===== src/rtl/matrix_pkg.sv =====
// Shared constants and address arithmetic for the matrix slot manager.
// Slots are packed by row count, then column count, then slot index.
package matrix_pkg;

   localparam int unsigned MAX_DIM = 5;
   localparam int unsigned SLOTS   = 2;
   localparam int unsigned ADDR_W  = 9;
   localparam int unsigned DATA_W  = 32;
   localparam int unsigned COMBOS  = MAX_DIM * MAX_DIM;
   localparam int unsigned CIDX_W  = $clog2(COMBOS);

   typedef enum logic [1:0] {IDLE, CALC, READY, BUSY} state_t;

   function automatic logic dims_ok(input logic [2:0] m, input logic [2:0] n);
      return (32'(m) >= 1) && (32'(m) <= MAX_DIM) &&
             (32'(n) >= 1) && (32'(n) <= MAX_DIM);
   endfunction

   function automatic logic [CIDX_W-1:0] combo_idx(input logic [2:0] m, input logic [2:0] n);
      return CIDX_W'((32'(m) - 1) * MAX_DIM + 32'(n) - 1);
   endfunction

   // 15*m*(m-1) covers every smaller row count across all n and both slots.
   function automatic logic [ADDR_W-1:0] slot_base(input logic [2:0] m, input logic [2:0] n,
                                                   input logic s);
      int unsigned mi;
      int unsigned ni;
      logic [9:0]  full;
      mi   = 32'(m);
      ni   = 32'(n);
      full = 10'(15 * mi * (mi - 1) + mi * ni * (ni - 1) + (s ? mi * ni : 0));
      return ADDR_W'(full);
   endfunction

endpackage


===== src/rtl/write_port_arbiter.sv =====
// Fixed-priority mux for the single RAM write port: input path beats compute writer.
// Address and data hold their last written values while the port is idle.
module write_port_arbiter
   import matrix_pkg::*;
(
   input  logic              clk,
   input  logic              rst,
   input  logic              in_we,
   input  logic [ADDR_W-1:0] in_addr,
   input  logic [DATA_W-1:0] in_data,
   input  logic              cp_req,
   input  logic [ADDR_W-1:0] cp_addr,
   input  logic [DATA_W-1:0] cp_data,
   output logic              cp_gnt,
   output logic              mem_we,
   output logic [ADDR_W-1:0] mem_addr,
   output logic [DATA_W-1:0] mem_data
);

   logic [ADDR_W-1:0] addr_q;
   logic [DATA_W-1:0] data_q;

   always_comb begin
      cp_gnt   = 1'b0;
      mem_we   = 1'b0;
      mem_addr = addr_q;
      mem_data = data_q;
      if (!rst) begin
         if (in_we) begin
            mem_we   = 1'b1;
            mem_addr = in_addr;
            mem_data = in_data;
         end else if (cp_req) begin
            cp_gnt   = 1'b1;
            mem_we   = 1'b1;
            mem_addr = cp_addr;
            mem_data = cp_data;
         end
      end
   end

   always_ff @(posedge clk or posedge rst) begin
      if (rst) begin
         addr_q <= '0;
         data_q <= '0;
      end else if (mem_we) begin
         addr_q <= mem_addr;
         data_q <= mem_data;
      end
   end

endmodule


===== src/rtl/matrix_slot_manager.sv =====
// Allocates matrix RAM slots per (m,n), tracks their validity, serves lookups
// and owns the shared RAM write port.
module matrix_slot_manager
   import matrix_pkg::*;
(
   input  logic              clk,
   input  logic              rst,
   input  logic              alloc_req,
   input  logic [2:0]        alloc_m,
   input  logic [2:0]        alloc_n,
   input  logic              commit,
   input  logic              abort,
   input  logic              clear_all,
   output logic [ADDR_W-1:0] base_addr,
   output logic              addr_ready,
   output logic              alloc_err,
   output logic [1:0]        alloc_id,
   input  logic [2:0]        lk_m,
   input  logic [2:0]        lk_n,
   input  logic [1:0]        lk_id,
   output logic [ADDR_W-1:0] lk_base,
   output logic              lk_hit,
   output logic [1:0]        lk_count,
   input  logic              in_we,
   input  logic [ADDR_W-1:0] in_addr,
   input  logic [DATA_W-1:0] in_data,
   input  logic              cp_req,
   input  logic [ADDR_W-1:0] cp_addr,
   input  logic [DATA_W-1:0] cp_data,
   output logic              cp_gnt,
   output logic              mem_we,
   output logic [ADDR_W-1:0] mem_addr,
   output logic [DATA_W-1:0] mem_data
);

   state_t            state;
   logic [2:0]        m_q;
   logic [2:0]        n_q;
   logic              slot_q;
   logic [1:0]        valid [COMBOS];
   logic              ptr   [COMBOS];

   logic [CIDX_W-1:0] cidx;
   logic              pick;
   logic              lk_dims;
   logic              lk_ok;
   logic [CIDX_W-1:0] lk_c;
   logic              lk_s;

   always_comb begin
      cidx = dims_ok(m_q, n_q) ? combo_idx(m_q, n_q) : '0;
      if (!valid[cidx][0])      pick = 1'b0;
      else if (!valid[cidx][1]) pick = 1'b1;
      else                      pick = ptr[cidx];
   end

   always_comb begin
      lk_dims = dims_ok(lk_m, lk_n);
      lk_ok   = lk_dims && (lk_id != 2'd0) && (32'(lk_id) <= SLOTS);
      lk_c    = lk_dims ? combo_idx(lk_m, lk_n) : '0;
      lk_s    = 1'(lk_id - 2'd1);
   end

   always_ff @(posedge clk or posedge rst) begin
      if (rst) begin
         state      <= IDLE;
         m_q        <= '0;
         n_q        <= '0;
         slot_q     <= 1'b0;
         base_addr  <= '0;
         alloc_id   <= '0;
         addr_ready <= 1'b0;
         alloc_err  <= 1'b0;
         for (int unsigned i = 0; i < COMBOS; i++) begin
            valid[i] <= '0;
            ptr[i]   <= 1'b0;
         end
      end else begin
         addr_ready <= 1'b0;
         alloc_err  <= 1'b0;
         if (clear_all) begin
            state <= IDLE;
            for (int unsigned i = 0; i < COMBOS; i++) begin
               valid[i] <= '0;
               ptr[i]   <= 1'b0;
            end
         end else begin
            case (state)
               IDLE: begin
                  if (alloc_req) begin
                     m_q <= alloc_m;
                     n_q <= alloc_n;
                     if (dims_ok(alloc_m, alloc_n)) state <= CALC;
                     else                           alloc_err <= 1'b1;
                  end
               end
               CALC: begin
                  // Victim slot is invalidated as READY is entered so lookups miss until commit.
                  slot_q            <= pick;
                  base_addr         <= slot_base(m_q, n_q, pick);
                  alloc_id          <= {1'b0, pick} + 2'd1;
                  valid[cidx][pick] <= 1'b0;
                  addr_ready        <= 1'b1;
                  state             <= READY;
               end
               READY: state <= BUSY;
               BUSY: begin
                  // A new alloc_req while busy closes out the current slot as if committed.
                  if (commit || alloc_req) begin
                     valid[cidx][slot_q] <= 1'b1;
                     ptr[cidx]           <= ~slot_q;
                     if (alloc_req) begin
                        m_q <= alloc_m;
                        n_q <= alloc_n;
                        if (dims_ok(alloc_m, alloc_n)) begin
                           state <= CALC;
                        end else begin
                           alloc_err <= 1'b1;
                           state     <= IDLE;
                        end
                     end else begin
                        state <= IDLE;
                     end
                  end else if (abort) begin
                     state <= IDLE;
                  end
               end
               default: state <= IDLE;
            endcase
         end
      end
   end

   always_ff @(posedge clk or posedge rst) begin
      if (rst) begin
         lk_base  <= '0;
         lk_hit   <= 1'b0;
         lk_count <= '0;
      end else begin
         lk_hit   <= lk_ok && valid[lk_c][lk_s];
         lk_base  <= lk_ok ? slot_base(lk_m, lk_n, lk_s) : '0;
         lk_count <= lk_dims ? (2'(valid[lk_c][0]) + 2'(valid[lk_c][1])) : '0;
      end
   end

   write_port_arbiter u_arb (
      .clk      (clk),
      .rst      (rst),
      .in_we    (in_we),
      .in_addr  (in_addr),
      .in_data  (in_data),
      .cp_req   (cp_req),
      .cp_addr  (cp_addr),
      .cp_data  (cp_data),
      .cp_gnt   (cp_gnt),
      .mem_we   (mem_we),
      .mem_addr (mem_addr),
      .mem_data (mem_data)
   );

endmodule


===== config.mk =====
export PLATFORM = ihp-sg13g2
export DESIGN_NAME = matrix_slot_manager
export DESIGN_NICKNAME = d
export VERILOG_FILES = /design/src/rtl/matrix_pkg.sv /design/src/rtl/write_port_arbiter.sv /design/src/rtl/matrix_slot_manager.sv
export SDC_FILE = /design/constraint.sdc
export NUM_CORES = 1
export LEC_CHECK = 0
export ABC_CLOCK_PERIOD_IN_PS = 9310
export BUFFER_PORTS_ARGS = -buffer_cell sg13g2_buf_2
export CAP_MARGIN = 5
export CORE_ASPECT_RATIO = 1.25
export CORE_MARGIN = 25
export CORE_UTILIZATION = 55
export DETAILED_ROUTE_END_ITERATION = 10
export HOLD_SLACK_MARGIN = 0.03
export PLACE_DENSITY = 0.76
export SLEW_MARGIN = 40
export SYNTH_ARGS = -nofsm -noshare
export SYNTH_HDL_FRONTEND = slang
export SYNTH_SLANG_ARGS = --single-unit

===== constraint.sdc =====
create_clock -name clk -period 9.31 [get_ports clk]
set_input_delay 0.931 -clock clk [delete_from_list [all_inputs] [get_ports clk]]
set_output_delay 0.931 -clock clk [all_outputs]
set_load 0.1 [all_outputs]

**Word level (Yosys, flattened, before mapping)**

Cells that the tools add are included.
W data, S select, Z words.

- Register bits after elaboration: 150
- Bits in latches: 0
- Bits in writable memories: 0
- ROM bits: 0
- Input port bits: 104
- Memories: 0

- $add $sub $neg: 15
- $mul: 10
- Div/mod/pow operators: 0
- Order comparisons: 21
- Eq/ne operators: 8
- Shift-type cells: 0
- Multiplexer cells: 68
- Bitwise gates (word level): 7
- Reduce and logical (&&, ||, !) cells: 27

Operators by type and width:

| cell | number |
|---|---|
| $mux W50 | 2 |
| $pmux W50 S2 | 1 |
| $mux W32 | 3 |
| $mux W25 | 3 |
| $mul A32 B3 Y5 const B | 2 |
| $and A50 B50 Y50 | 1 |
| $not A50 Y50 | 1 |
| $or A50 B50 Y50 | 1 |
| $mux W9 | 4 |
| $mux W2 | 13 |
| $bwmux W25 | 1 |
| $mux W1 | 21 |
| $bmux W2 S5 | 2 |
| $demux W2 S5 | 2 |
| $add A9 B7 Y9 | 2 |
| $add A9 B9 Y9 | 2 |
| $ge A3 B1 Y1 const B | 6 |
| $le A3 B3 Y1 const B | 6 |
| $mul A7 B4 Y9 | 2 |
| $mul A8 B4 Y9 | 2 |
| $sub A3 B1 Y4 const B | 4 |
| $logic_and A1 B1 Y1 | 15 |
| $mul A4 B3 Y7 const A | 2 |
| $ge A6 B6 Y1 const B | 2 |
| 32 further kinds | 56 |

**Longest topological paths before layout**

Gate-level depths: netlist (run 1).

- Depth in word-level cells: 21
- Depth in mapped cells: 23

**By module**

A second synthesis (run 1) with hierarchy kept.

- Cells, all modules: 1771
- Area total of the unflattened synthesis: 23387.8 µm²

Modules (own cells, without submodules):

| module | instances | cells an instance | area an instance (µm²) | sequential area each (µm²) |
|---|---|---|---|---|
| matrix_slot_manager | 1 | 1491 | 18802.8 | 5290.8 |
| write_port_arbiter | 1 | 280 | 4585.0 | 2008.5 |

**Least setup slack after synthesis (run 1)**

Ideal clock, no wire load.

- Path kind: input -> output
- From: in rst
- To: out mem_data[10]
- Data arrival time: 4.138 ns
- Data required time: 8.379 ns
- Slack: 4.241 ns
- Stages: 7
- Buffers on the path: 3
- Cells stage by stage: buf_1 > inv_1 > o21ai_1 > buf_1 > buf_1 > nand2_1 > o21ai_1

- Cells in the longest elaborated chain, start to end: 1

Ends and longest elaborated chain:

| what | RTL line | RTL |
|---|---|---|
| from (decl) | matrix_slot_manager.sv:7 | `input logic rst,` |
| $mux W32 | write_port_arbiter.sv:28 | `if (!rst) begin` |
| to (decl) | matrix_slot_manager.sv:33 | `output logic [DATA_W-1:0] mem_data` |

No other way between the ends.

**Worst setup path in the final report (run 1)**

- From: reg n_q[1]
- To: reg base_addr[6]

- Cells in the longest elaborated chain, start to end: 12
- Elaborated cells on any way between the ends: 22
- Classes of those cells: 5 x add/sub; 2 x mul; 2 x order compare; 10 x mux; 1 x bitwise; 2 x reduce/logical

Ends and longest elaborated chain:

| what | RTL line | RTL |
|---|---|---|
| from (decl) | matrix_slot_manager.sv:38 | `logic [2:0] n_q;` |
| from (signal assigned) | matrix_slot_manager.sv:92 | `n_q <= alloc_n;` |
| from (signal assigned) | matrix_slot_manager.sv:114 | `n_q <= alloc_n;` |
| branches (longest 11 deep; another with $mul A7 B4 Y9) | - |  |
| $add A9 B7 Y9 * | matrix_pkg.sv:31 | `full = 10'(15 * mi * (mi - 1) + mi * ni * (ni - 1) + (s ? mi * ni : 0));` |
| to (signal assigned) | matrix_slot_manager.sv:100 | `base_addr <= slot_base(m_q, n_q, pick);` |
| to (decl) | matrix_slot_manager.sv:14 | `output logic [ADDR_W-1:0] base_addr,` |

Every way passes the cells marked *. The select of a mux whose other input is x is not followed.
A chain may end at the register's enable or synchronous reset.

==> impl_results.md, run 1 <==
- Register area: 7300 um2
- Core box area: 40400 um2
- CTS tree: done
- Post-Layout Inst Area: 24800 um2
- GRT Util Overall: between 10% and 20%
- Top cells by area, synth: dfrbpq_1 (32%), o21ai_1 (12%), nand2_1 (6.6%)
- Iteration-0 DRC Markers: 1466
- Share of post-route cells with drive strength above 1: 13.4%
- Most common cell after layout, fill and taps aside: o21ai_1
- Number of global-route vias before repair: 12943
- Hpwl dp: between 40 and 50 mm
- Sequential group share of total power: a little under two fifths
- Clock root cell: buf_8
- Mean Syn Cell Area: approximately 13 um2
- First-pass GRT wire length: 88.7 mm
- CP Depth: 22
- Delay-heaviest family, CP: buffers and inverters
- Internal: between 1.5 and 2 mW
- R2r endpoint: base_addr[6]
- Crit-path max cell delay: 0.29 ns
- Die area: 64200 um2
- Static leakage: 1110 nW
- Syn Inst Count: 1718
- Net Switching: between 800 and 900 uW
- Rows: 59
- Crit-path max FO: 8
- Slew headroom: 72.5%
- Drt wl/cell: roughly 30 um
- Pwr Total: 2.47 mW
- Die Width: 232 um
- Number of max-fanout violations in the final report: 1
- Global route overflow: 0
- Crit path DAT: approximately 4 ns
- R2R setup slack: 5.45 ns
- Worst skew pair latency: 0.37 ns
- Post-Route Skew: 0.0112 ns
- Final Hold Viols: 0
- Starting Density: a little under three fifths
- Syn Nets: 1822
- Min Tclk post-route: 3.86 ns
- FILL cells: 2179
- Crit path capture: base_addr[6]
- CTS H-Tree Depth: 5
- Failing checks: max-fanout violations
- Critical Path End Type: register
- Drt total wl: roughly 58 mm
- Logic pwr share: around a third
- Via count: 13970
- Max cap viols: 0
- Peak supply drop: around 0.0025 V
- GPL Wtd Cong: ~0.60
- Mapped Area: 22700 um2
- Die H: 277 um
- Sw Share: 32.4%
- F_max: ~260 MHz
- Top cell type's share of synthesized area: 32.2%
- Well Taps: 0
- Reg clk slew, reported paths: 0.03 ns
- Final worst-path cycle share: approximately two fifths
- Yosys Warn Count: 1
- Leading area contributor after synthesis: dfrbpq_1
- Most common cell on crit path: buf_1
- Commonest cells after routing, fill and taps aside: o21ai_1 (294), nand2_1 (205), buf_1 (187)
- Nets: 2017
- Clock Path Buffers: 3
- DRT antenna net count: 0
- Port Buf Inserts: 171
- Critical path class: register to register
- CTS Hold Buffers Added: 0
- Area of the multi-input gates: 12800 um2
- Via density: 7.27
- # diodes: 0
- Dpl cell area: roughly 23000 um2
- Final Max Tran Viols: 0
- Largest net degree at the start of global routing: 17
- Cell variety after synth: 42
- CTS sink count: 149
- Worst r2r path cells: 22
- CTS Buf Count: just under 50
- Reg-to-reg startpoint: n_q[1]
- TritonRoute pass-1 iters: 5
- DR DRC count: 0
- Buf/Inv on CP: 8
- Worst EP required: 9.56 ns
- Worst hold slack: 0.284 ns
- Post-synthesis sequential area ratio: 32.2%
- Status: finished, violations left
- Resize count post-CTS: 0
- Initial antenna violation count: 0
- Worst Hold Class: register to register
- Critical path origin: n_q[1]
- Final setup viols: 0
- FF+latch count, synth: 149
- Area growth, synth to finish: 9.55%
- Synth Flop Type: dfrbpq_1
- Setup_tns: 0 ns
- Worst Setup Start Kind: register
- Clock share of power: 30.0%
- Slowest cell on the critical path: nand4_1
- # IOs: 172
- Setup Buffers After CTS: 0
- Slew @ Worst Pin: 0.691 ns
- Worst path cell trace: buf_1 > buf_1 > nor3_2 > nor2_1 > nand4_1 > buf_1 > buf_1 > buf_1 > nand2_1 > nand4_1 > a221oi_1 > o21ai_1 > o21ai_1 > buf_1 > buf_1 > buf_1 > nor2_2 > a221oi_1 > nor2_2 > and4_2 > or4_1 > nand3_1
- RSZ-0062 raised after global routing: false
- Power Dens Cells: between 90 and 100 nW/um2
[cells in the mapped netlist (20+ instances only)]
library cell and count:
nand3_1 37, nor3_1 49, buf_4 30, buf_2 35
a21oi_1 125, a22oi_1 116, nand4_1 23, nand2_1 205
or2_1 20, buf_1 128, a21o_1 29, dfrbpq_1 149
inv_1 37, nand2b_1 32, a221oi_1 22, xnor2_1 31
and2_1 34, mux2_1 20, nor2b_1 50, o21ai_1 294
nor2_1 133
[area by class of cell]
| class | instances | share of cell area (%) |
|---|---|---|
| Clock inverter | 11 | 0.241 |
| Multi-Input combinational cell | 1312 | 51.6 |
| Sequential cell | 149 | 29.4 |
| Inverter | 43 | 0.986 |
| Clock buffer | 49 | 6.06 |
| Timing Repair Buffer | 358 | 11.7 |
[per-stage QoR]
step	instances	utilization, %	setup WS (ns)
floorplan	1718	-	4.24
global placement	1862	57.7	5.78
detailed placement	1862	57.7	5.60
CTS	1922	61.6	5.58
global route	1922	61.6	5.17
finish	1922	61.6	5.45
[power groups by stage]
| stage | Sequential (mW) | Combinational, mW | Clock, mW |
|---|---|---|---|
| after floorplan | 1.03 | 0.593 | 0 |
| final | 0.947 | 0.783 | 0.742 |
| after detailed placement | 0.954 | 0.767 | 0 |
| after global routing | 0.951 | 0.839 | 0.775 |
| after global placement | 0.952 | 0.759 | 0 |
| after CTS | 0.947 | 0.770 | 0.743 |
[worst min-delay path, cell delays in order, from the launching register on]
cell      delay (ns)
dfrbpq_1        0.18
nand2_1         0.04
o21ai_1         0.04
[worst min path at each step]
stage / startpoint / endpoint / slack (ns) / cells past startpoint
floorplan: u_arb.addr_q[0] / u_arb.addr_q[0] / 0.27 / 2
global placement: base_addr[3] / base_addr[3] / 0.27 / 2
detailed placement: base_addr[8] / base_addr[8] / 0.28 / 2
CTS: base_addr[8] / base_addr[8] / 0.29 / 2
global route: base_addr[8] / base_addr[8] / 0.30 / 2
finish: base_addr[8] / base_addr[8] / 0.28 / 2
[registers in the layout, summed over array words and instances, names as in the netlist]
name and flops:
u_arb.data_q 32, addr_ready 1, u_arb.addr_q 9, lk_hit 1
lk_count 2, n_q 3, alloc_err 1, alloc_id 2
m_q 3, state 2, lk_base 9, ptr 25
base_addr 9, valid 50
[routing by layer]
| layer | GRT usage (%) | routed length, um | up-vias |
|---|---|---|---|
| Metal5 | 0 | 98 | - |
| Metal4 | 1.32 | 6600 | 21 |
| Metal3 | 15.7 | 22700 | 947 |
| Metal2 | 31.0 | 28700 | 6487 |
| Metal1 | - | - | 6515 |
[kinds of logic after synthesis]
kind of cell / after synthesis / synth area share [%]
XOR/XNOR: 37 / 2.37
flip-flops: 149 / 32.2
buffers and inverters: 257 / 11.3
AO/OA/AOI/OAI: 588 / 25.5
multiplexers: 34 / 3.95
AND/OR/NAND/NOR: 653 / 24.7
Power figures use the tool's default switching activity.
==> inputs of run 2 (changes only) <==
--- a/config.mk
+++ b/config.mk
@@ -5,7 +5,8 @@
 export SDC_FILE = /design/constraint.sdc
 export NUM_CORES = 1
 export LEC_CHECK = 0
-export ABC_CLOCK_PERIOD_IN_PS = 9310
+export ABC_AREA = 1
+export ABC_CLOCK_PERIOD_IN_PS = 3600
 export BUFFER_PORTS_ARGS = -buffer_cell sg13g2_buf_2
 export CAP_MARGIN = 5
 export CORE_ASPECT_RATIO = 1.25
==> constraint.sdc (replaced) <==
create_clock -name clk -period 3.6 [get_ports clk]
set_input_delay 0.36 -clock clk [delete_from_list [all_inputs] [get_ports clk]]
set_output_delay 0.36 -clock clk [all_outputs]
set_load 0.1 [all_outputs]
==> run 2 against run 1 <==
  * The run still ends with max-fanout violations unresolved
  * Clock power rose to 2.6 times the previous value
  * Largest power group is now combinational cells
  * Routed wire length down 13%
  * Clock skew about the same
  * Synthesized cell count is 1.6% higher
  * Clock-buffer cell count unchanged
  * Combinational power rose to 5.4 times the previous value
==> impl_results.md, run 2 <==
- Synth Flop Type: dfrbpq_1
- Reg clk slew, reported paths: 0.03 ns
- Crit path DAT: 3.61 ns
- Post-synthesis sequential area ratio: about a third
- GRT Util Overall: roughly a tenth
- Max cap viols: 0
- Number of max-fanout violations in the final report: 1
- Final worst-path cycle share: 93.1%
- Largest net degree at the start of global routing: 17
- Initial antenna violation count: 0
- TritonRoute pass-1 iters: 5
- DR DRC count: 0
- First-pass GRT wire length: 77.9 mm
- CTS sink count: 149
- Worst Setup Start Kind: register
- Largest regs: valid x50, u_arb.data_q x32, ptr x25
- Iteration-0 DRC Markers: between 900 and 1000
- # diodes: 0
- CTS tree: done
- Min Tclk post-route: 3.35 ns
- Rows: 58
- CTS H-Tree Depth: 5
- Global route overflow: 0
- Static leakage: 998 nW
- # IOs: 172
- Post-Route Skew: ~0.011 ns
- DRT antenna net count: 0
- Worst hold slack: 0.170 ns
- FF+latch count, synth: around 150
- Power Dens Cells: ~350 nW/um2
- Final Max Tran Viols: 0
- Nets: 2135
- Critical path class: register to register
- Clock root cell: buf_8
- F_max: 298 MHz
- Share of post-route cells with drive strength above 1: 16.1%
- Worst EP required: 3.85 ns
- Drt total wl: 50.7 mm
- Die area: a little over 60000 um2
- Mapped Area: 21500 um2
- Leading area contributor after synthesis: dfrbpq_1
- Status: finished, violations left
- Most common cell on crit path: nand2_1
- CTS Hold Buffers Added: 0
- Mean Syn Cell Area: around 12 um2
- Commonest cells post-synth: nand2_1 (346), nand3_1 (240), inv_1 (165), o21ai_1 (156), dfrbpq_1 (149)
- Final setup viols: 0
- Sw Share: roughly two fifths
- Worst Hold Class: input port to register
- Hpwl dp: approximately 40 mm
- Commonest cells after routing, fill and taps aside: nand2_1 (341), nand3_1 (240), buf_2 (182)
- Sequential group share of total power: 28.9%
- Clock Path Buffers: 3
- Worst skew pair latency: ~0.37 ns
- Starting Density: 55.6%
- Syn Inst Count: approximately 1700
- Pwr Total: 8.62 mW
- Critical Path End Type: register
- Top cell type's share of synthesized area: 34.0%
- FILL cells: 2064
- Number of global-route vias before repair: 12003
- GPL Wtd Cong: 0.595
- Slowest cell on the critical path: dfrbpq_2
- Net Switching: 3.38 mW
- Die Width: 227 um
- Drt wl/cell: 24.8 um
- Port Buf Inserts: 171
- Crit-path max cell delay: 0.23 ns
- Area growth, synth to finish: 16.0%
- Most common cell after layout, fill and taps aside: nand2_1
- Final Hold Viols: 0
- Slew headroom: 76.2%
- Crit-path max FO: 6
- Max reg flops: 50
- Slew @ Worst Pin: between 0.5 and 0.6 ns
- Top cells by area, synth: dfrbpq_1 (34%), nand2_1 (12%), nand3_1 (10%)
- Well Taps: 0
- Via count: 12901
- Logic pwr share: 48.6%
- Most frequent cell after synthesis: nand2_1
- Core box area: 38600 um2
- Peak supply drop: 0.00892 V
- Clock share of power: 22.4%
- CTS Buf Count: 49
- Die H: 271 um
- Internal: 5.23 mW
- Via density: 6.32
- Yosys Warn Count: 1
- Cell variety after synth: 36
- Largest Register: valid
- Syn Nets: 1850
- Failing checks: max-fanout violations
## run 2: cell types whose count changed in the layout (fill, tap and decap cells not counted), moves of 46 or more
| cell | previous run | this run |
|---|---|---|
| inv_1 | 48 | 173 |
| a21oi_1 | 125 | 55 |
| nand2_1 | 205 | 341 |
| o21ai_1 | 294 | 156 |
| a22oi_1 | 116 | 70 |
| nand3_1 | 37 | 240 |
## run 2: final cells by class
cell class | count | area (um2) | area share [%]
clock buffer | 49 | 1500 | 6.04
clock inverter | 11 | 59.9 | 0.240
inverter | 175 | 983 | 3.95
multi-input combinational | 1316 | 12200 | 49.0
sequential | 149 | 7300 | 29.3
timing repair buffer | 340 | 2840 | 11.4
## run 2: repair_timing
item / CTS / global route
pin swaps: 2 / 16
setup endpoints to repair: 3 / 7
setup buffers: 3 / 29
gates resized for setup: 3 / 26
## run 2: cells by family after synthesis
| logic type | count (synthesis) | share of synthesized area [%] |
|---|---|---|
| AOI/OAI and AO/OA | 304 | 14.0 |
| buffers and inverters | 281 | 9.39 |
| muxes | 4 | 0.338 |
| and+or+nand+nor | 905 | 35.3 |
| xor gates and xnor gates | 103 | 6.97 |
| DFF | 149 | 34.0 |
## run 2: final timing paths
| kind | startpoint | slack, ns | cells past startpoint | to |
|---|---|---|---|---|
| min | lk_id[1] | 0.17 | 3 | lk_base[0] |
| max reg2reg | m_q[0] | 0.25 | 33 | base_addr[7] |
| min reg2reg | alloc_id[0] | 0.29 | 2 | alloc_id[0] |
| max | m_q[0] | 0.25 | 33 | base_addr[7] |
| max in group asynchronous | rst | 2.01 | 8 | lk_base[1] |
| min in group asynchronous | rst | 0.43 | 3 | base_addr[2] |
## run 2: power by group through the flow
stage          sequential (mW)  clock (mW)  combinational (mW)
3_3_place_gp              2.51           0                3.88
2_1_floorplan             2.74           0                3.12
3_5_place_dp              2.51           0                3.98
5_1_grt                   2.51        2.03                4.58
4_1_cts                   2.49        1.94                4.02
6_report                  2.50        1.93                4.19
## run 2: layer usage
metal	share of wire [%]	wire length (um)	vias up	track usage [%]
Metal3	40	20000	562	14.9
Metal1	-	-	6446	-
Metal4	7.2	3660	8	0.650
Metal5	0.12	61	-	0
Metal2	53	26900	5885	28.6
## run 2: critical path: cells and delay by family (launching register included)
family	cells	cell delay, ns
XOR/XNOR	4	0.61
AND/OR/NAND/NOR	23	1.85
buffers and inverters	5	0.45
AO/OA/AOI/OAI	1	0.06
flip-flops	1	0.23
## run 2: metrics by stage
stage / area, um2 / std cells / util (%) / setup TNS (ns) / setup WS, ns
final: 24900 / 2040 / 64.5 / 0 / 0.248
after global routing: 24900 / 2040 / 64.5 / -0.143 / -0.0758
after CTS: 24600 / 2011 / 63.7 / 0 / 0.0373
after detailed placement: 23000 / 1948 / 59.6 / -0.102 / -0.0687
after global placement: 23000 / 1948 / 59.6 / 0 / 0.132
after floorplan: 21500 / 1746 / - / 0 / 0.150
==> inputs of run 3 (changes only) <==
--- a/config.mk
+++ b/config.mk
@@ -5,7 +5,6 @@
 export SDC_FILE = /design/constraint.sdc
 export NUM_CORES = 1
 export LEC_CHECK = 0
-export ABC_AREA = 1
 export ABC_CLOCK_PERIOD_IN_PS = 3600
 export BUFFER_PORTS_ARGS = -buffer_cell sg13g2_buf_2
 export CAP_MARGIN = 5
==> run 3 against run 2 <==
  * The flow still finishes with violations (max-fanout violations)
  * Register-to-register slack about the same
  * Worst hold slack worse by 0.0091 ns
  * Routed wire length increased by 16%
  * Flip-flop and latch count stayed put
  * Non-clock buffer count grew 30
  * Final cell count down 5.2%
  * First-iteration DRC count grew 55%
  * Global-route usage is 1.0 points higher
  * Clock-buffer cell count unchanged
==> impl_results.md, run 3 (synthesis gave the netlist of run 1 again) <==
- TritonRoute pass-1 iters: 5
- GRT Util Overall: 11.7%
- Sw Share: 32.5%
- Largest net degree at the start of global routing: 17
- Buf/Inv on CP: 3
- Hpwl dp: 47.0 mm
- Global route overflow: 0
- Core box area: 40400 um2
- Critical Path End Type: register
- Clock share of power: between 20% and 30%
- Worst path cell trace: buf_1 > nor2b_1 > nand3_1 > a21oi_2 > or2_1 > buf_1 > nand2_1 > a21oi_1 > nor4_2 > o21ai_1 > buf_2 > mux2_1 > nor4_2 > nor2_2 > and4_2 > or4_1 > nand3_1
- Starting Density: around 56%
- Util after Layout: 61.8%
- Worst skew pair latency: 0.37 ns
- Metal3 wire len: 22.8 mm
- Number of global-route vias before repair: 12877
- Reg clk slew, reported paths: 0.03 ns
- Slew headroom: 77.0%
- Resize count post-CTS: 0
- Dpl cell area: ~23000 um2
- Post-Layout Inst Area: 24900 um2
- # IOs: 172
- First-pass GRT wire length: 88.9 mm
- Commonest cells after routing, fill and taps aside: o21ai_1 (294), nand2_1 (205), buf_1 (194)
- Worst Setup Start Kind: register
- Die H: 277 um
- CTS tree: done
- # diodes: 0
- Max reg flops: 50
- RSZ-0062 raised after global routing: false
- Metal4 wire len: slightly below 8 mm
- Largest Register: valid
- Nets: 2029
- Worst r2r path cells: 17
- CTS Buf Count: about 50
- Clock Path Buffers: 3
- Pwr Total: 6.42 mW
- Sequential group share of total power: 38.2%
- Final Instance Count excl. Fillers: ~1900
- Status: finished, violations left
- Most common cell after layout, fill and taps aside: o21ai_1
- Failing checks: max-fanout violations
- R2R setup slack: 0.25 ns
- DRT antenna net count: 0
- Largest regs: valid x50, u_arb.data_q x32, ptr x25
- Rows: 59
- Final worst-path cycle share: 92.9%
- Worst hold slack: 0.161 ns
- Well Taps: 0
- Area growth, synth to finish: 10.0%
- Power Dens Cells: between 200 and 300 nW/um2
- Final worst setup slack: 0.254 ns
- CTS sink count: 149
- DR DRC count: 0
- Die Width: 232 um
- Drt wl/cell: between 30 and 40 um
- Post-Route Skew: 0.00723 ns
- GPL Wtd Cong: 0.590
- Logic pwr share: between 30% and 40%
- Peak supply drop: between 0.003 and 0.004 V
- Worst EP required: 3.85 ns
- Max cap viols: 0
- Critical path class: register to register
- Port Buf Inserts: 171
- F_max: 299 MHz
- Delay-heaviest family, CP: simple AND/OR/NAND/NOR gates
- # placed instances: 1872
- Drt total wl: 59.0 mm
- Crit path DAT: 3.60 ns
- Slew @ Worst Pin: 0.576 ns
- Crit-path max FO: 8
- Die area: 64200 um2
- Pre-CTS setup slack: 0.265 ns
- Internal: 4.33 mW
- Length of routed wiring on Metal2: 28.2 mm
- Final Hold Viols: 0
- Final setup viols: 0
- Final Max Tran Viols: 0
- Share of post-route cells with drive strength above 1: 13.7%
- Setup_tns: 0 ns
- Hold depth: 3
- Clock root cell: buf_8
- Iteration-0 DRC Markers: 1465
- Static leakage: 1100 nW
- Initial antenna violation count: 0
- CP Depth: 17
- Min Tclk post-route: 3.35 ns
- CTS H-Tree Depth: 5
- Net Switching: 2.09 mW
- Number of max-fanout violations in the final report: 1
- Via count: 13952
- Worst Hold Class: input port to register
- Slowest cell on the critical path: o21ai_1
- Crit-path max cell delay: 0.41 ns
- Via density: 7.21
run 3: layer usage:
metal	global-route usage, %	part of all wire (%)
Metal2	30.9	48
Metal3	15.6	39
Metal4	2.21	13
Metal5	0	0.25
run 3: layout make-up:
| type | instances | area [um2] |
|---|---|---|
| clock inverter | 11 | 59.9 |
| clock buffer | 49 | 1500 |
| inverter | 43 | 247 |
| multi-input combinational | 1312 | 12800 |
| sequential | 149 | 7300 |
| fill | 2193 | 15400 |
| timing repair buffer | 370 | 3010 |
run 3: final timing paths:
check                                  start              end
worst max-delay path                  m_q[2]     base_addr[6]
worst min-delay path              alloc_m[0]           m_q[0]
worst max register to register        m_q[2]     base_addr[6]
worst min register to register  base_addr[1]     base_addr[1]
max in group asynchronous                rst     base_addr[4]
min in group asynchronous                rst  u_arb.data_q[2]
run 3: what timing repair did:
action / in CTS / in global routing
hold buffers: 0 / 0
setup endpoints to repair: 0 / 3
setup buffers: 0 / 2
run 3: power by group through the flow:
| stage | clock [mW] | combinational, mW | sequential, mW |
|---|---|---|---|
| finish | 1.92 | 2.05 | 2.45 |
| global placement | 0 | 1.98 | 2.46 |
| global route | 2.01 | 2.20 | 2.46 |
| floorplan | 0 | 1.53 | 2.65 |
| CTS | 1.93 | 2.01 | 2.45 |
| detailed placement | 0 | 2.00 | 2.47 |
run 3: worst register-to-register path, stage delays in order (launching register included):
cell and delay (ns):
dfrbpq_1 0.25, buf_1 0.19, nor2b_1 0.32, nand3_1 0.16, a21oi_2 0.21, or2_1 0.21, buf_1 0.15, nand2_1 0.07
a21oi_1 0.11, nor4_2 0.08, o21ai_1 0.41, buf_2 0.24, mux2_1 0.20, nor4_2 0.16, nor2_2 0.06, and4_2 0.13
or4_1 0.21, nand3_1 0.06
